**config.mk**
```make
export PLATFORM = asap7
export DESIGN_NAME = seven_seg_scan_ctrl
export DESIGN_NICKNAME = d
export VERILOG_FILES = /design/src/rtl/seven_seg_scan_ctrl.sv
export SDC_FILE = /design/constraint.sdc
export NUM_CORES = 1
export LEC_CHECK = 0
export BUFFER_PORTS_ARGS = -buffer_cell BUFx2_ASAP7_75t_R
export CELL_PAD_IN_SITES_DETAIL_PLACEMENT = 1
export CELL_PAD_IN_SITES_GLOBAL_PLACEMENT = 1
export CORE_ASPECT_RATIO = 0.7
export CORE_UTILIZATION = 30
export CORNER = BC
export CTS_CLUSTER_SIZE = 28
export DETAILED_ROUTE_END_ITERATION = 7
export PLACE_DENSITY_LB_ADDON = 0.1
export SYNTH_ARGS = -nofsm -noshare
export SYNTH_HDL_FRONTEND = slang
export SYNTH_SLANG_ARGS = --single-unit
```
**constraint.sdc**
```tcl
# times in ps, capacitances in fF
create_clock -name clk -period 330 [get_ports clk]
set_input_delay 33 -clock clk [delete_from_list [all_inputs] [get_ports clk]]
set_output_delay 33 -clock clk [all_outputs]
set_load 5 [all_outputs]
```
**src/rtl/seven_seg_scan_ctrl.sv**
```systemverilog
// Time-multiplexed four-digit 7-segment scan controller with shadowed value load,
// per-slot anode guard band and optional leading-zero blanking.
//
// state | meaning
// S0    | digit 0 (rightmost) selected
// S1    | digit 1 selected
// S2    | digit 2 selected
// S3    | digit 3 selected; frame wraps at the end of this slot
module seven_seg_scan_ctrl #(
    parameter int REFRESH_DIV = 50000,
    parameter int GUARD       = 4
) (
    input  logic        clk,
    input  logic        rst_n,
    input  logic        load,
    input  logic [15:0] value,
    input  logic [3:0]  dp_in,
    input  logic        lz_en,
    output logic [3:0]  x,
    output logic [3:0]  an,
    output logic        dp,
    output logic        pending,
    output logic        frame_tick
);

    localparam int PW = (REFRESH_DIV > 1) ? $clog2(REFRESH_DIV) : 1;
    localparam logic [PW-1:0] PRE_LAST = PW'(REFRESH_DIV - 1);

    localparam logic [1:0] S0 = 2'd0;
    localparam logic [1:0] S1 = 2'd1;
    localparam logic [1:0] S2 = 2'd2;
    localparam logic [1:0] S3 = 2'd3;

    generate
        if (REFRESH_DIV < 2) begin : g_bad_div
            $error("REFRESH_DIV must be at least 2");
        end
        if (GUARD < 0 || GUARD >= REFRESH_DIV) begin : g_bad_guard
            $error("GUARD must satisfy 0 <= GUARD < REFRESH_DIV");
        end
    endgenerate

    logic [PW-1:0] pre;
    logic [1:0]    slot;
    logic [15:0]   display;
    logic [3:0]    dp_reg;
    logic [15:0]   shadow_val;
    logic [3:0]    shadow_dp;

    logic slot_end;
    logic frame_wrap;
    logic guard_active;
    logic [3:0] lz_blank;

    assign slot_end   = (pre == PRE_LAST);
    assign frame_wrap = slot_end && (slot == S3);

    always_ff @(posedge clk) begin
        if (!rst_n) begin
            pre <= '0;
        end else if (slot_end) begin
            pre <= '0;
        end else begin
            pre <= pre + 1'b1;
        end
    end

    always_ff @(posedge clk) begin
        if (!rst_n) begin
            slot <= S0;
        end else if (slot_end) begin
            case (slot)
                S0:      slot <= S1;
                S1:      slot <= S2;
                S2:      slot <= S3;
                default: slot <= S0;
            endcase
        end
    end

    // A load coinciding with the frame wrap bypasses the shadow so it is not delayed a frame.
    always_ff @(posedge clk) begin
        if (!rst_n) begin
            display    <= '0;
            dp_reg     <= '0;
            shadow_val <= '0;
            shadow_dp  <= '0;
            pending    <= 1'b0;
        end else if (load && frame_wrap) begin
            display    <= value;
            dp_reg     <= dp_in;
            shadow_val <= value;
            shadow_dp  <= dp_in;
            pending    <= 1'b0;
        end else if (load) begin
            shadow_val <= value;
            shadow_dp  <= dp_in;
            pending    <= 1'b1;
        end else if (frame_wrap && pending) begin
            display    <= shadow_val;
            dp_reg     <= shadow_dp;
            pending    <= 1'b0;
        end
    end

    generate
        if (GUARD > 0) begin : g_guard
            localparam logic [PW-1:0] GUARD_LAST = PW'(GUARD);
            assign guard_active = (pre < GUARD_LAST);
        end else begin : g_no_guard
            assign guard_active = 1'b0;
        end
    endgenerate

    // Digit 0 is never blanked so a zero value still shows a single 0.
    always_comb begin
        lz_blank = 4'b0000;
        if (lz_en) begin
            lz_blank[3] = (display[15:12] == 4'h0);
            lz_blank[2] = lz_blank[3] && (display[11:8] == 4'h0);
            lz_blank[1] = lz_blank[2] && (display[7:4] == 4'h0);
        end
    end

    always_comb begin
        case (slot)
            S0:      x = display[3:0];
            S1:      x = display[7:4];
            S2:      x = display[11:8];
            default: x = display[15:12];
        endcase
    end

    always_comb begin
        an = 4'b1111;
        if (!guard_active && !lz_blank[slot]) begin
            an[slot] = 1'b0;
        end
    end

    assign dp         = an[slot] ? 1'b1 : ~dp_reg[slot];
    assign frame_tick = frame_wrap;

endmodule

```
Word level (Yosys, flattened, before mapping)
Cells that the tools add are included.

cells by class
  muxes and demuxes = 25
  bitwise gates (word level) = 3
  equality and inequality tests = 5
  $add $sub $neg = 1
  order comparisons = 3
  reductions and logical operators = 19

operators by type and width
  kind                     number
  $mux W16                 5
  $mux W4                  6
  $add A16 B1 Y16 const B  1
  $eq A16 B16 Y1 const B   1
  $lt A16 B3 Y1 const B    1
  $logic_not A4 Y1         3
  $pmux W4 S3              1
  $logic_and A1 B1 Y1      7
  $mux W1                  7
  $bmux W1 S2              3
  $pmux W2 S3              1
  $reduce_bool A2 Y1       3
  $eq A2 B2 Y1 const B     2
  $not A4 Y4               1
  $reduce_or A2 Y1         2
  $lt A2 B3 Y1 const B     1
  $mux W3                  1
  $demux W1 S2             1
  $eq A2 B1 Y1 const B     1
  $ge A2 B1 Y1 const B     1
  $logic_not A1 Y1         2
  $logic_not A2 Y1         1
  $ne A2 B1 Y1 const B     1
  $not A1 Y1               2
  $reduce_and A2 Y1        1

word-level totals
  register bits after elaboration = 59

Longest topological paths before layout
Gate-level depths: netlist of the first run.

  depth after elaboration = 12
  mapped depth = 7
  mapped depth without buffers = 4

Least setup slack after synthesis of the first run
OpenSTA, ideal clock, no wires.

  kind = reg2out
  start point = register pre[0]
  end point = output port frame_tick
  buffers on the path = 2
  required time = 297.0 ps
  cell stages (with the launch flop) = 7
  path slack = 107.5 ps
  data arrival time = 189.5 ps
  path through = DFFHQNx1 > OR4x1 > BUFx6f > OR5x1 > BUFx6f > OR4x1 > INVx1

between the ends
  cells in the longest elaborated chain, start to end = 2

RTL lines
  item                    line  text
  from (decl)             43    logic [PW-1:0] pre;
  from (signal assigned)  64    pre <= pre + 1'b1;
  $eq A16 B16 Y1          55    assign slot_end = (pre == PRE_LAST);
  $logic_and A1 B1 Y1     56    assign frame_wrap = slot_end && (slot == S3);
  to (decl)               23    output logic frame_tick

Every way passes these cells.

Worst setup path in the final report of the first run
Same ends and word-level chain as after synthesis.

==> metrics, run 1 <==
status=finished, final reports clean; post-synthesis net count=357; crit path kind=reg2out; Hold Vio Cnt, Final=0; worst vdd ir=2.30 mV; hold_buf cts=0; min cycle time layout=294 ps; pin count of the biggest net entering global routing=47; Post-CTS Setup Inserts=0; FF-to-FF path depth=4; post-synthesis sequential area ratio=38.5%; Clock Path Buffers=2; Cells after DPL=401; Leak Pwr=31.4 nW; M4 routed WL=36 um; worst-path fanout max=8; M2 WL=440 um; period utilization=89.1%; core area=145 sq um; Min-Delay Startpoint=value[2]; synthesis warning total=1; maxcap violations=0; WP data required=297 ps; max-slew violations=0; R2R Setup Slk=80 ps; detailed placement HPWL=605 um; WL/cell=2.07 um; CTS sink cnt=59; DR vias=2,781; CP Launch Point=pre[0]; fmax=3.40 GHz; Congestion Overflow GR=0; die width=16.6 um; Power per Cell Area=11,100 mW/mm^2; Final ANT Viol Nets=0; final wirelength=862 um; Final Util=33.0%; Initial DRT Pass Iterations=2; DIE AREA=203 sq um; worst hold path depth=2; clk slew on worst S/H paths=17 ps; GPL Wtd Cong=0.513; Worst setup EP type=primary output; Worst Path Arrival=261 ps; R2R Path Start=pre[4]; share of cells above drive strength 1=44.0%; I/O Pins=35; Setup TNS=0 ps; post-CTS resize count=0; M3 WL=360 um; number of vias per cell=6.67; biggest regs=display x16, pre x16, shadow_val x16; reg-to-reg endpoint=display[4]; Initial Util=30.8%; GR Util M3=9.06%; CTS tree=done; Rel. slew slack=61.8%; Clock Skew=2.84 ps; residual DRC count=0; fill count=781; Worst setup SP type=register; Avg Cell Area, Syn=0.134 sq um; hold endpoint=shadow_val[2]; Yosys cell types=28; Antenna diodes=0; Post-Layout Cell Count=417; # rows=37; GR Util M4=2.14%; Setup-failing EPs final=0; RSZ-0062 raised after global routing=no; Port Buffers=34; Syn-to-layout area delta=6.98%; Clk Latency, worst-skew pair=46 ps; synthesized instance count=333; cts bufs inserted=9; global routing's busiest layer=M2; mapped cell area=44.7 sq um; H-tree depth=3; first-pass GRT wire length=1380 um; aggregate global-route resource usage=5.45%; die height=12.2 um; initial DRC count=64; min-delay worst type=in2reg; Pwr Total=0.532 mW; vias in the first global route=2,688; Synth Register Bits=59; NumNets Final=362; GR Util M2=13.9%; worst-margin pin slew=122 ps; Clock Tree Root=BUFx4
cells in the final DEF (no fill, tap or decap):
| cell | netlist | routed |
|---|---|---|
| OAI21x1 | 12 | 12 |
| INVx1 | 26 | 26 |
| BUFx2 | 38 | 34 |
| AND4x1 | 3 | 3 |
| OA21x2 | 4 | 4 |
| BUFx3 | 3 | 6 |
| OR4x2 | 1 | 1 |
| XOR2x2 | 4 | 4 |
| OR3x1 | 3 | 3 |
| AND2x2 | 25 | 25 |
| AND4x2 | 1 | 1 |
| AO21x1 | 27 | 27 |
| OR3x4 | 2 | 2 |
| OR4x1 | 6 | 6 |
| NAND3x1 | 1 | 1 |
| BUFx12 | 0 | 1 |
| OR2x4 | 1 | 1 |
| INVx3 | 0 | 3 |
| NOR2x1 | 4 | 4 |
| DFFHQNx1 | 59 | 59 |
| NOR3x1 | 1 | 1 |
| AND3x1 | 11 | 11 |
| OA22x2 | 1 | 1 |
| OA211x2 | 35 | 35 |
| BUFx4 | 0 | 9 |
| OR5x1 | 2 | 2 |
| NAND2x1 | 36 | 36 |
| BUFx4f | 0 | 3 |
| OA31x2 | 20 | 20 |
| OR2x2 | 1 | 1 |
| AND5x1 | 1 | 1 |
final cells by class:
type / instances / area, sq um / area share (%)
Multi-Input combinational cell: 202 / 22.6 / 47.3
Sequential cell: 59 / 17.2 / 36.0
Timing Repair Buffer: 40 / 3.00 / 6.28
Tap cell: 74 / 2.16 / 4.51
Clock buffer: 13 / 1.50 / 3.14
Inverter: 26 / 1.14 / 2.38
Clock inverter: 3 / 0.219 / 0.457
worst max-delay path, stage by stage, from the launching register on:
cell      delay, ps
DFFHQNx1         49
OR4x1            47
OR5x1            56
OR4x1            34
INVx1             7
BUFx2            19
worst max path at each step:
stage / endpoint / slack [ps]
6_report: frame_tick / 36
5_1_grt: frame_tick / 25
3_3_place_gp: display[14] / 77
2_1_floorplan: frame_tick / 108
4_1_cts: frame_tick / 33
3_5_place_dp: display[11] / 72
routing by layer:
metal | share of wire [%] | vias to the layer above
M1 | - | 1144
M2 | 51 | 1533
M3 | 42 | 74
M4 | 4.2 | 30
M5 | 2.8 | 0
M6 | 0 | 0
M7 | 0 | -
where the power goes:
group          internal (mW)  switching [mW]
Sequential             0.277         0.00445
Clock                  0.111           0.103
Combinational         0.0182          0.0172
Total                  0.407           0.125
kinds of logic (layout without fill, tap and decap cells):
logic type / count (synthesis) / in the layout / share of synthesized area, %
compound gates: 99 / 99 / 28.6
simple gates: 99 / 99 / 20.6
xor+xnor: 4 / 4 / 1.43
buf+inv: 72 / 82 / 11.0
flops: 59 / 59 / 38.5
per-stage QoR:
stage / setup slack [ps] / cell area [sq um] / hold slack (ps)
after floorplan: 108 / 44.7 / 44.1
after global placement: 76.8 / 46.1 / 47.9
after detailed placement: 72.3 / 46.1 / 48.0
after CTS: 33.4 / 47.8 / 4.42
after global routing: 25.1 / 47.8 / 3.23
final: 35.8 / 47.8 / 6.32
cell usage after synthesis:
library cell | n | area [sq um]
AND2x2 | 25 | 2.19
AND3x1 | 11 | 0.962
AND4x1 | 3 | 0.306
AND4x2 | 1 | 0.117
AND5x1 | 1 | 0.117
AO21x1 | 27 | 2.36
BUFx2 | 38 | 2.77
BUFx3 | 3 | 0.262
BUFx6f | 5 | 0.729
DFFHQNx1 | 59 | 17.2
INVx1 | 26 | 1.14
NAND2x1 | 36 | 3.15
NAND3x1 | 1 | 0.160
NOR2x1 | 4 | 0.350
NOR3x1 | 1 | 0.160
OA211x2 | 35 | 4.08
OA21x2 | 4 | 0.408
OA22x2 | 1 | 0.146
OA31x2 | 20 | 4.37
OAI21x1 | 12 | 1.40
OR2x2 | 1 | 0.0875
OR2x4 | 1 | 0.117
OR3x1 | 3 | 0.262
OR3x4 | 2 | 0.262
OR4x1 | 6 | 0.612
OR4x2 | 1 | 0.117
OR5x1 | 2 | 0.233
XOR2x2 | 4 | 0.642
Note: power is estimated with default switching activity, not from simulation.
==> run 2, diff against run 1 <==
CORE_UTILIZATION = 39   (was 30)
==> run 2 against run 1 <==
  * Fmax about the same
  * Cell area fell by 0.27%
  * Count of clock-buffer cells in the layout is 2 higher
  * Highest routed layer unchanged
==> metrics, run 2 (synthesized netlist as in run 1, its figures left out) <==
Worst setup EP type=primary output; Reg power frac=50.9% (-2.0 points); Internal=0.436 mW (+7.2%); Initial Util=40.6% (+9.8 points); worst vdd ir=2.79 mV (+21%); Clock Path Buffers=2 (unchanged); most frequent cells in the layout=DFFHQNx1 (59), NAND2x1 (36), BUFx2 (36); pin count of the biggest net entering global routing=47 (unchanged); clk slew on worst S/H paths=15 ps (-2 ps); I/O Pins=35 (unchanged); initial DRC count=56 (-13%); crit path kind=reg2out; worst-margin pin slew=131 ps (+8.72 ps); Leak Pwr=31.7 nW (+0.88%); Post-CTS Setup Inserts=0 (unchanged); final wirelength=806 um (-6.5%); switching pwr=0.118 mW (-5.9%); WP data required=297 ps (about the same); period utilization=89.1% (about the same); Place WS=72.3 ps (-0.0129 ps); Clk Latency, worst-skew pair=45 ps (about the same); Worst setup SP type=register; vias in the first global route=2,598 (-3.3%); CTS tree=done; Top delay family on crit path=simple AND/OR/NAND/NOR gates; Clock Skew=2.61 ps (-0.230 ps); DIE AREA=162 sq um (-20%); core area=110 sq um (-24%); CTS sink cnt=59 (unchanged); min-delay worst type=in2reg; Power per Cell Area=11,600 mW/mm^2 (+4.4%); Port Buffers=34 (unchanged); M4 routed WL=59 um (+64%); Cells after DPL=391 (-2.5%); Final Util=43.3% (+10 points); max incr delay on CP=57 ps (about the same); H-tree depth=3 (unchanged); power share of the combinational group=6.4% (-0.3 points); aggregate global-route resource usage=6.40% (+0.95 points); biggest regs=display x16, pre x16, shadow_val x16; worst-path fanout max=8 (unchanged); R2R Path Start=pre[4]; Initial DRT Pass Iterations=4 (+2); residual DRC count=0 (unchanged); detailed placement HPWL=568 um (-6.1%); most common cell after layout, fill and taps aside=DFFHQNx1; Rel. slew slack=59.0% (-2.7 points); hold_buf cts=0 (unchanged); max-slew violations=0 (unchanged); Syn-to-layout area delta=6.68%; RSZ-0062 raised after global routing=no; Post-Layout Cell Count=406 (-2.6%); maxcap violations=0 (unchanged); status=finished, final reports clean; Congestion Overflow GR=0 (unchanged); cells along the critical path=OR4x1 > OR5x1 > OR4x1 > INVx1 > BUFx2; fmax=3.40 GHz (about the same); Worst Path Arrival=261 ps (about the same); min cycle time layout=294 ps (-0.103 ps); Min-Delay Startpoint=value[2]; M2 WL=386 um (-12%); Antenna diodes=0 (unchanged); GPL Wtd Cong=0.536 (+4.5%); die width=14.8 um (-11%); switching share of total power=21.2% (-2.3 points); Clock Tree Root=BUFx4; Slowest-stage cell, CP=OR5x1; # rows=32 (-14%); Setup-failing EPs final=0 (unchanged); WL/cell=1.99 um (-4.0%); Hold Vio Cnt, Final=0 (unchanged); Clock Power Share=42.7% (+2.3 points); CP Launch Point=pre[0]; first-pass GRT wire length=1290 um (-6.6%); M3 WL=334 um (-7.2%); Final ANT Viol Nets=0 (unchanged); Setup TNS=0 ps (unchanged); die height=11.0 um (-10%); NumNets Final=362 (unchanged); most frequent cell on the critical path=OR4x1; WP buf/inv=2 (unchanged); DR vias=2,780 (-0.036%); post-CTS resize count=0 (unchanged); number of vias per cell=6.85 (+2.7%); cts bufs inserted=9 (unchanged); setup ws final=35.9 ps (+0.103 ps); share of cells above drive strength 1=43.9% (-0.16 points)
==> run 2: power by group through the flow <==
stage          registers (mW)  clock network, mW  logic [mW]
2_1_floorplan           0.290                  0      0.0338
3_3_place_gp            0.291                  0      0.0353
3_5_place_dp            0.291                  0      0.0354
4_1_cts                 0.282              0.241      0.0356
5_1_grt                 0.282              0.249      0.0372
6_report                0.282              0.237      0.0353
==> run 2: path summary, 6_finish.rpt <==
kind	endpoint	slack, ps	cells after the start
setup / recovery	frame_tick	36	5
hold / removal	shadow_val[2]	7	2
setup reg to reg	dp_reg[0]	77	4
hold reg to reg	pre[3]	49	2
==> run 2: worst reg2reg max path: stages (launching register included) <==
cell and delay [ps]:
DFFHQNx1 52, AND4x1 25, NAND2x1 58, NOR3x1 82
AO21x1 34
==> run 2: final cells by class <==
class | count | area, sq um
fill | 675 | 62.4
sequential | 59 | 17.2
timing repair buffer | 40 | 3.00
multi-input combinational | 202 | 22.6
tap | 64 | 1.87
inverter | 26 | 1.14
clock buffer | 15 | 1.88
==> run 2: per-stage QoR <==
| step | power [mW] | hold slack, ps | instance area, sq um |
|---|---|---|---|
| global route | 0.568 | 4.60 | 47.7 |
| CTS | 0.559 | 5.48 | 47.7 |
| global placement | 0.326 | 48.1 | 45.8 |
| floorplan | 0.324 | 44.1 | 44.7 |
| finish | 0.554 | 7.31 | 47.7 |
| detailed placement | 0.326 | 48.0 | 45.8 |
==> run 2: metal layers <==
| metal | track usage (%) | share of wire (%) |
|---|---|---|
| M4 | 2.94 | 7.3 |
| M5 | 2.30 | 3.1 |
| M7 | 0 | 0 |
| M6 | 0 | 0 |
| M3 | 10.1 | 41 |
| M2 | 16.4 | 48 |
==> run 3, diff against run 2 <==
--- a/config.mk
+++ b/config.mk
@@ -8,2 +8,3 @@
 export BUFFER_PORTS_ARGS = -buffer_cell BUFx2_ASAP7_75t_R
+export CAP_MARGIN = 40
 export CELL_PAD_IN_SITES_DETAIL_PLACEMENT = 1
--- a/constraint.sdc
+++ b/constraint.sdc
@@ -4,2 +4,2 @@
 set_output_delay 33 -clock clk [all_outputs]
-set_load 5 [all_outputs]
+set_load 10 [all_outputs]
==> run 3 against run 2 <==
  * Routed wire length up 0.62%
  * Sequential cell count did not move
  * Sequential power barely moved
  * Via count is 0.76% lower
  * Non-clock buffer count unchanged
  * Count of clock-buffer cells in the layout rose by 1
  * Global-route usage increased by 0.15 points
  * Register-to-register slack lost 7 ps
  * Sequential share of layout area barely moved
  * Cell count rose by 0.25%
==> metrics, run 3 (synthesized netlist as in run 1, its figures left out) <==
pin count of the biggest net entering global routing=47 (unchanged); post-CTS resize count=0 (unchanged); Rel. slew slack=59.1% (about the same); Pwr Total=0.547 mW (-1.1%); Leak Pwr=31.6 nW (-0.31%); hold_buf cts=0 (unchanged); most common cell after layout, fill and taps aside=DFFHQNx1; GPL Wtd Cong=0.529 (-1.3%); die width=14.8 um (unchanged); CTS tree=done; final wirelength=811 um (+0.62%); most frequent cells in the layout=DFFHQNx1 (59), BUFx2 (37), NAND2x1 (36); share of cells above drive strength 1=44.0% (+0.16 points); setup ws final=30.2 ps (-5.75 ps); Multi-input gate area=22.6 sq um (unchanged); Antenna diodes=0 (unchanged); M3 WL=350 um (+4.8%); Final ANT Viol Nets=0 (unchanged); status=finished, final reports clean; # rows=32 (unchanged); CTS sink cnt=59 (unchanged); Setup TNS=0 ps (unchanged); crit path kind=reg2out; min-delay worst type=in2reg; fmax=3.34 GHz (-1.9%); Cell Area, Placed=45.8 sq um (unchanged); maxcap violations=0 (unchanged); vias in the first global route=2,688 (+3.5%); Clock Tree Root=BUFx4; min cycle time layout=300 ps (+5.75 ps); number of vias per cell=6.78 (-1.0%); Clock Skew=2.80 ps (+0.188 ps); detailed placement HPWL=560 um (-1.4%); WP data required=297 ps (about the same); first-pass GRT wire length=1310 um (+1.9%); H-tree depth=3 (unchanged); aggregate global-route resource usage=6.54% (+0.15 points); Congestion Overflow GR=0 (unchanged); Post-CTS Setup Inserts=0 (unchanged); DIE AREA=162 sq um (unchanged); M4 routed WL=41 um (-31%); worst-margin pin slew=131 ps (-0.0147 ps); Worst Path Arrival=267 ps (+6 ps); Syn-to-layout area delta=6.59% (about the same); hold slack=6.61 ps (-0.703 ps); NumNets Final=362 (unchanged); Worst setup EP type=primary output; WL/cell=1.99 um (+0.37%); core area=110 sq um (unchanged); cts bufs inserted=9 (unchanged); Setup-failing EPs final=0 (unchanged); register area=17.2 sq um (unchanged); Clock Path Buffers=2 (unchanged); Initial Util=40.6% (unchanged); clk slew on worst S/H paths=15 ps (about the same); Clk Latency, worst-skew pair=46 ps (about the same); DR vias=2,759 (-0.76%); die height=11.0 um (unchanged); fill count=688 (+1.9%); biggest regs=display x16, pre x16, shadow_val x16; M2 WL=397 um (+2.8%); Place WS=66.3 ps (-5.96 ps); Power per Cell Area=11,500 mW/mm^2 (-1.0%); Initial DRT Pass Iterations=4 (unchanged); Port Buffers=34 (unchanged); Hold Vio Cnt, Final=0 (unchanged); Finished Cell Area=47.7 sq um (about the same); I/O Pins=35 (unchanged); residual DRC count=0 (unchanged); max-slew violations=0 (unchanged); worst-path fanout max=8 (unchanged); Worst setup SP type=register; initial DRC count=47 (-16%); RSZ-0062 raised after global routing=no; period utilization=90.9% (+1.7 points); worst vdd ir=2.44 mV (-13%)
[run 3: cell count changes in the layout (fill, tap and decap cells not counted), sizes merged]
| cell | before | now |
|---|---|---|
| BUF | 55 | 56 |
[run 3: metal layers]
metal	global-route usage, %	share of wire (%)	up-vias
M5	1.94	2.6	0
M3	11.0	43	78
M6	0	0	0
M2	16.2	49	1509
M7	0	0	-
M4	3.22	5.1	28
M1	-	-	1144
[run 3: final cells by class]
cell class	instances	area share, %
well taps	64	3.92
inverters	26	2.39
multi-input cells	202	47.4
flip-flops and latches	59	36.1
repair buffers	40	6.30
clock buffers	16	3.85
[run 3: critical path, stage by stage, from the launching register on]
cell	delay [ps]
DFFHQNx1	49
OR4x1	47
OR5x1	55
OR4x1	33
INVx1	7
BUFx2	26
[run 3: metrics by stage]
| stage | std cells | utilization (%) |
|---|---|---|
| floorplan | 333 | - |
| global placement | 391 | 41.6 |
| detailed placement | 391 | 41.6 |
| CTS | 407 | 43.3 |
| global route | 407 | 43.3 |
| finish | 407 | 43.3 |
[run 3: final timing paths]
check                 from             to  slack, ps  cells after the start
setup / recovery    pre[0]     frame_tick         30                      5
hold / removal    value[6]  shadow_val[6]          7                      2
setup reg to reg    pre[0]        pre[12]         71                      5
hold reg to reg     pre[3]         pre[3]         49                      2
[run 3: power breakdown]
| group | leakage (nW) | internal [mW] | switching [mW] |
|---|---|---|---|
| clock | 1.45 | 0.131 | 0.0979 |
| combinational | 20.6 | 0.0183 | 0.0182 |
| sequential | 9.62 | 0.277 | 0.00443 |
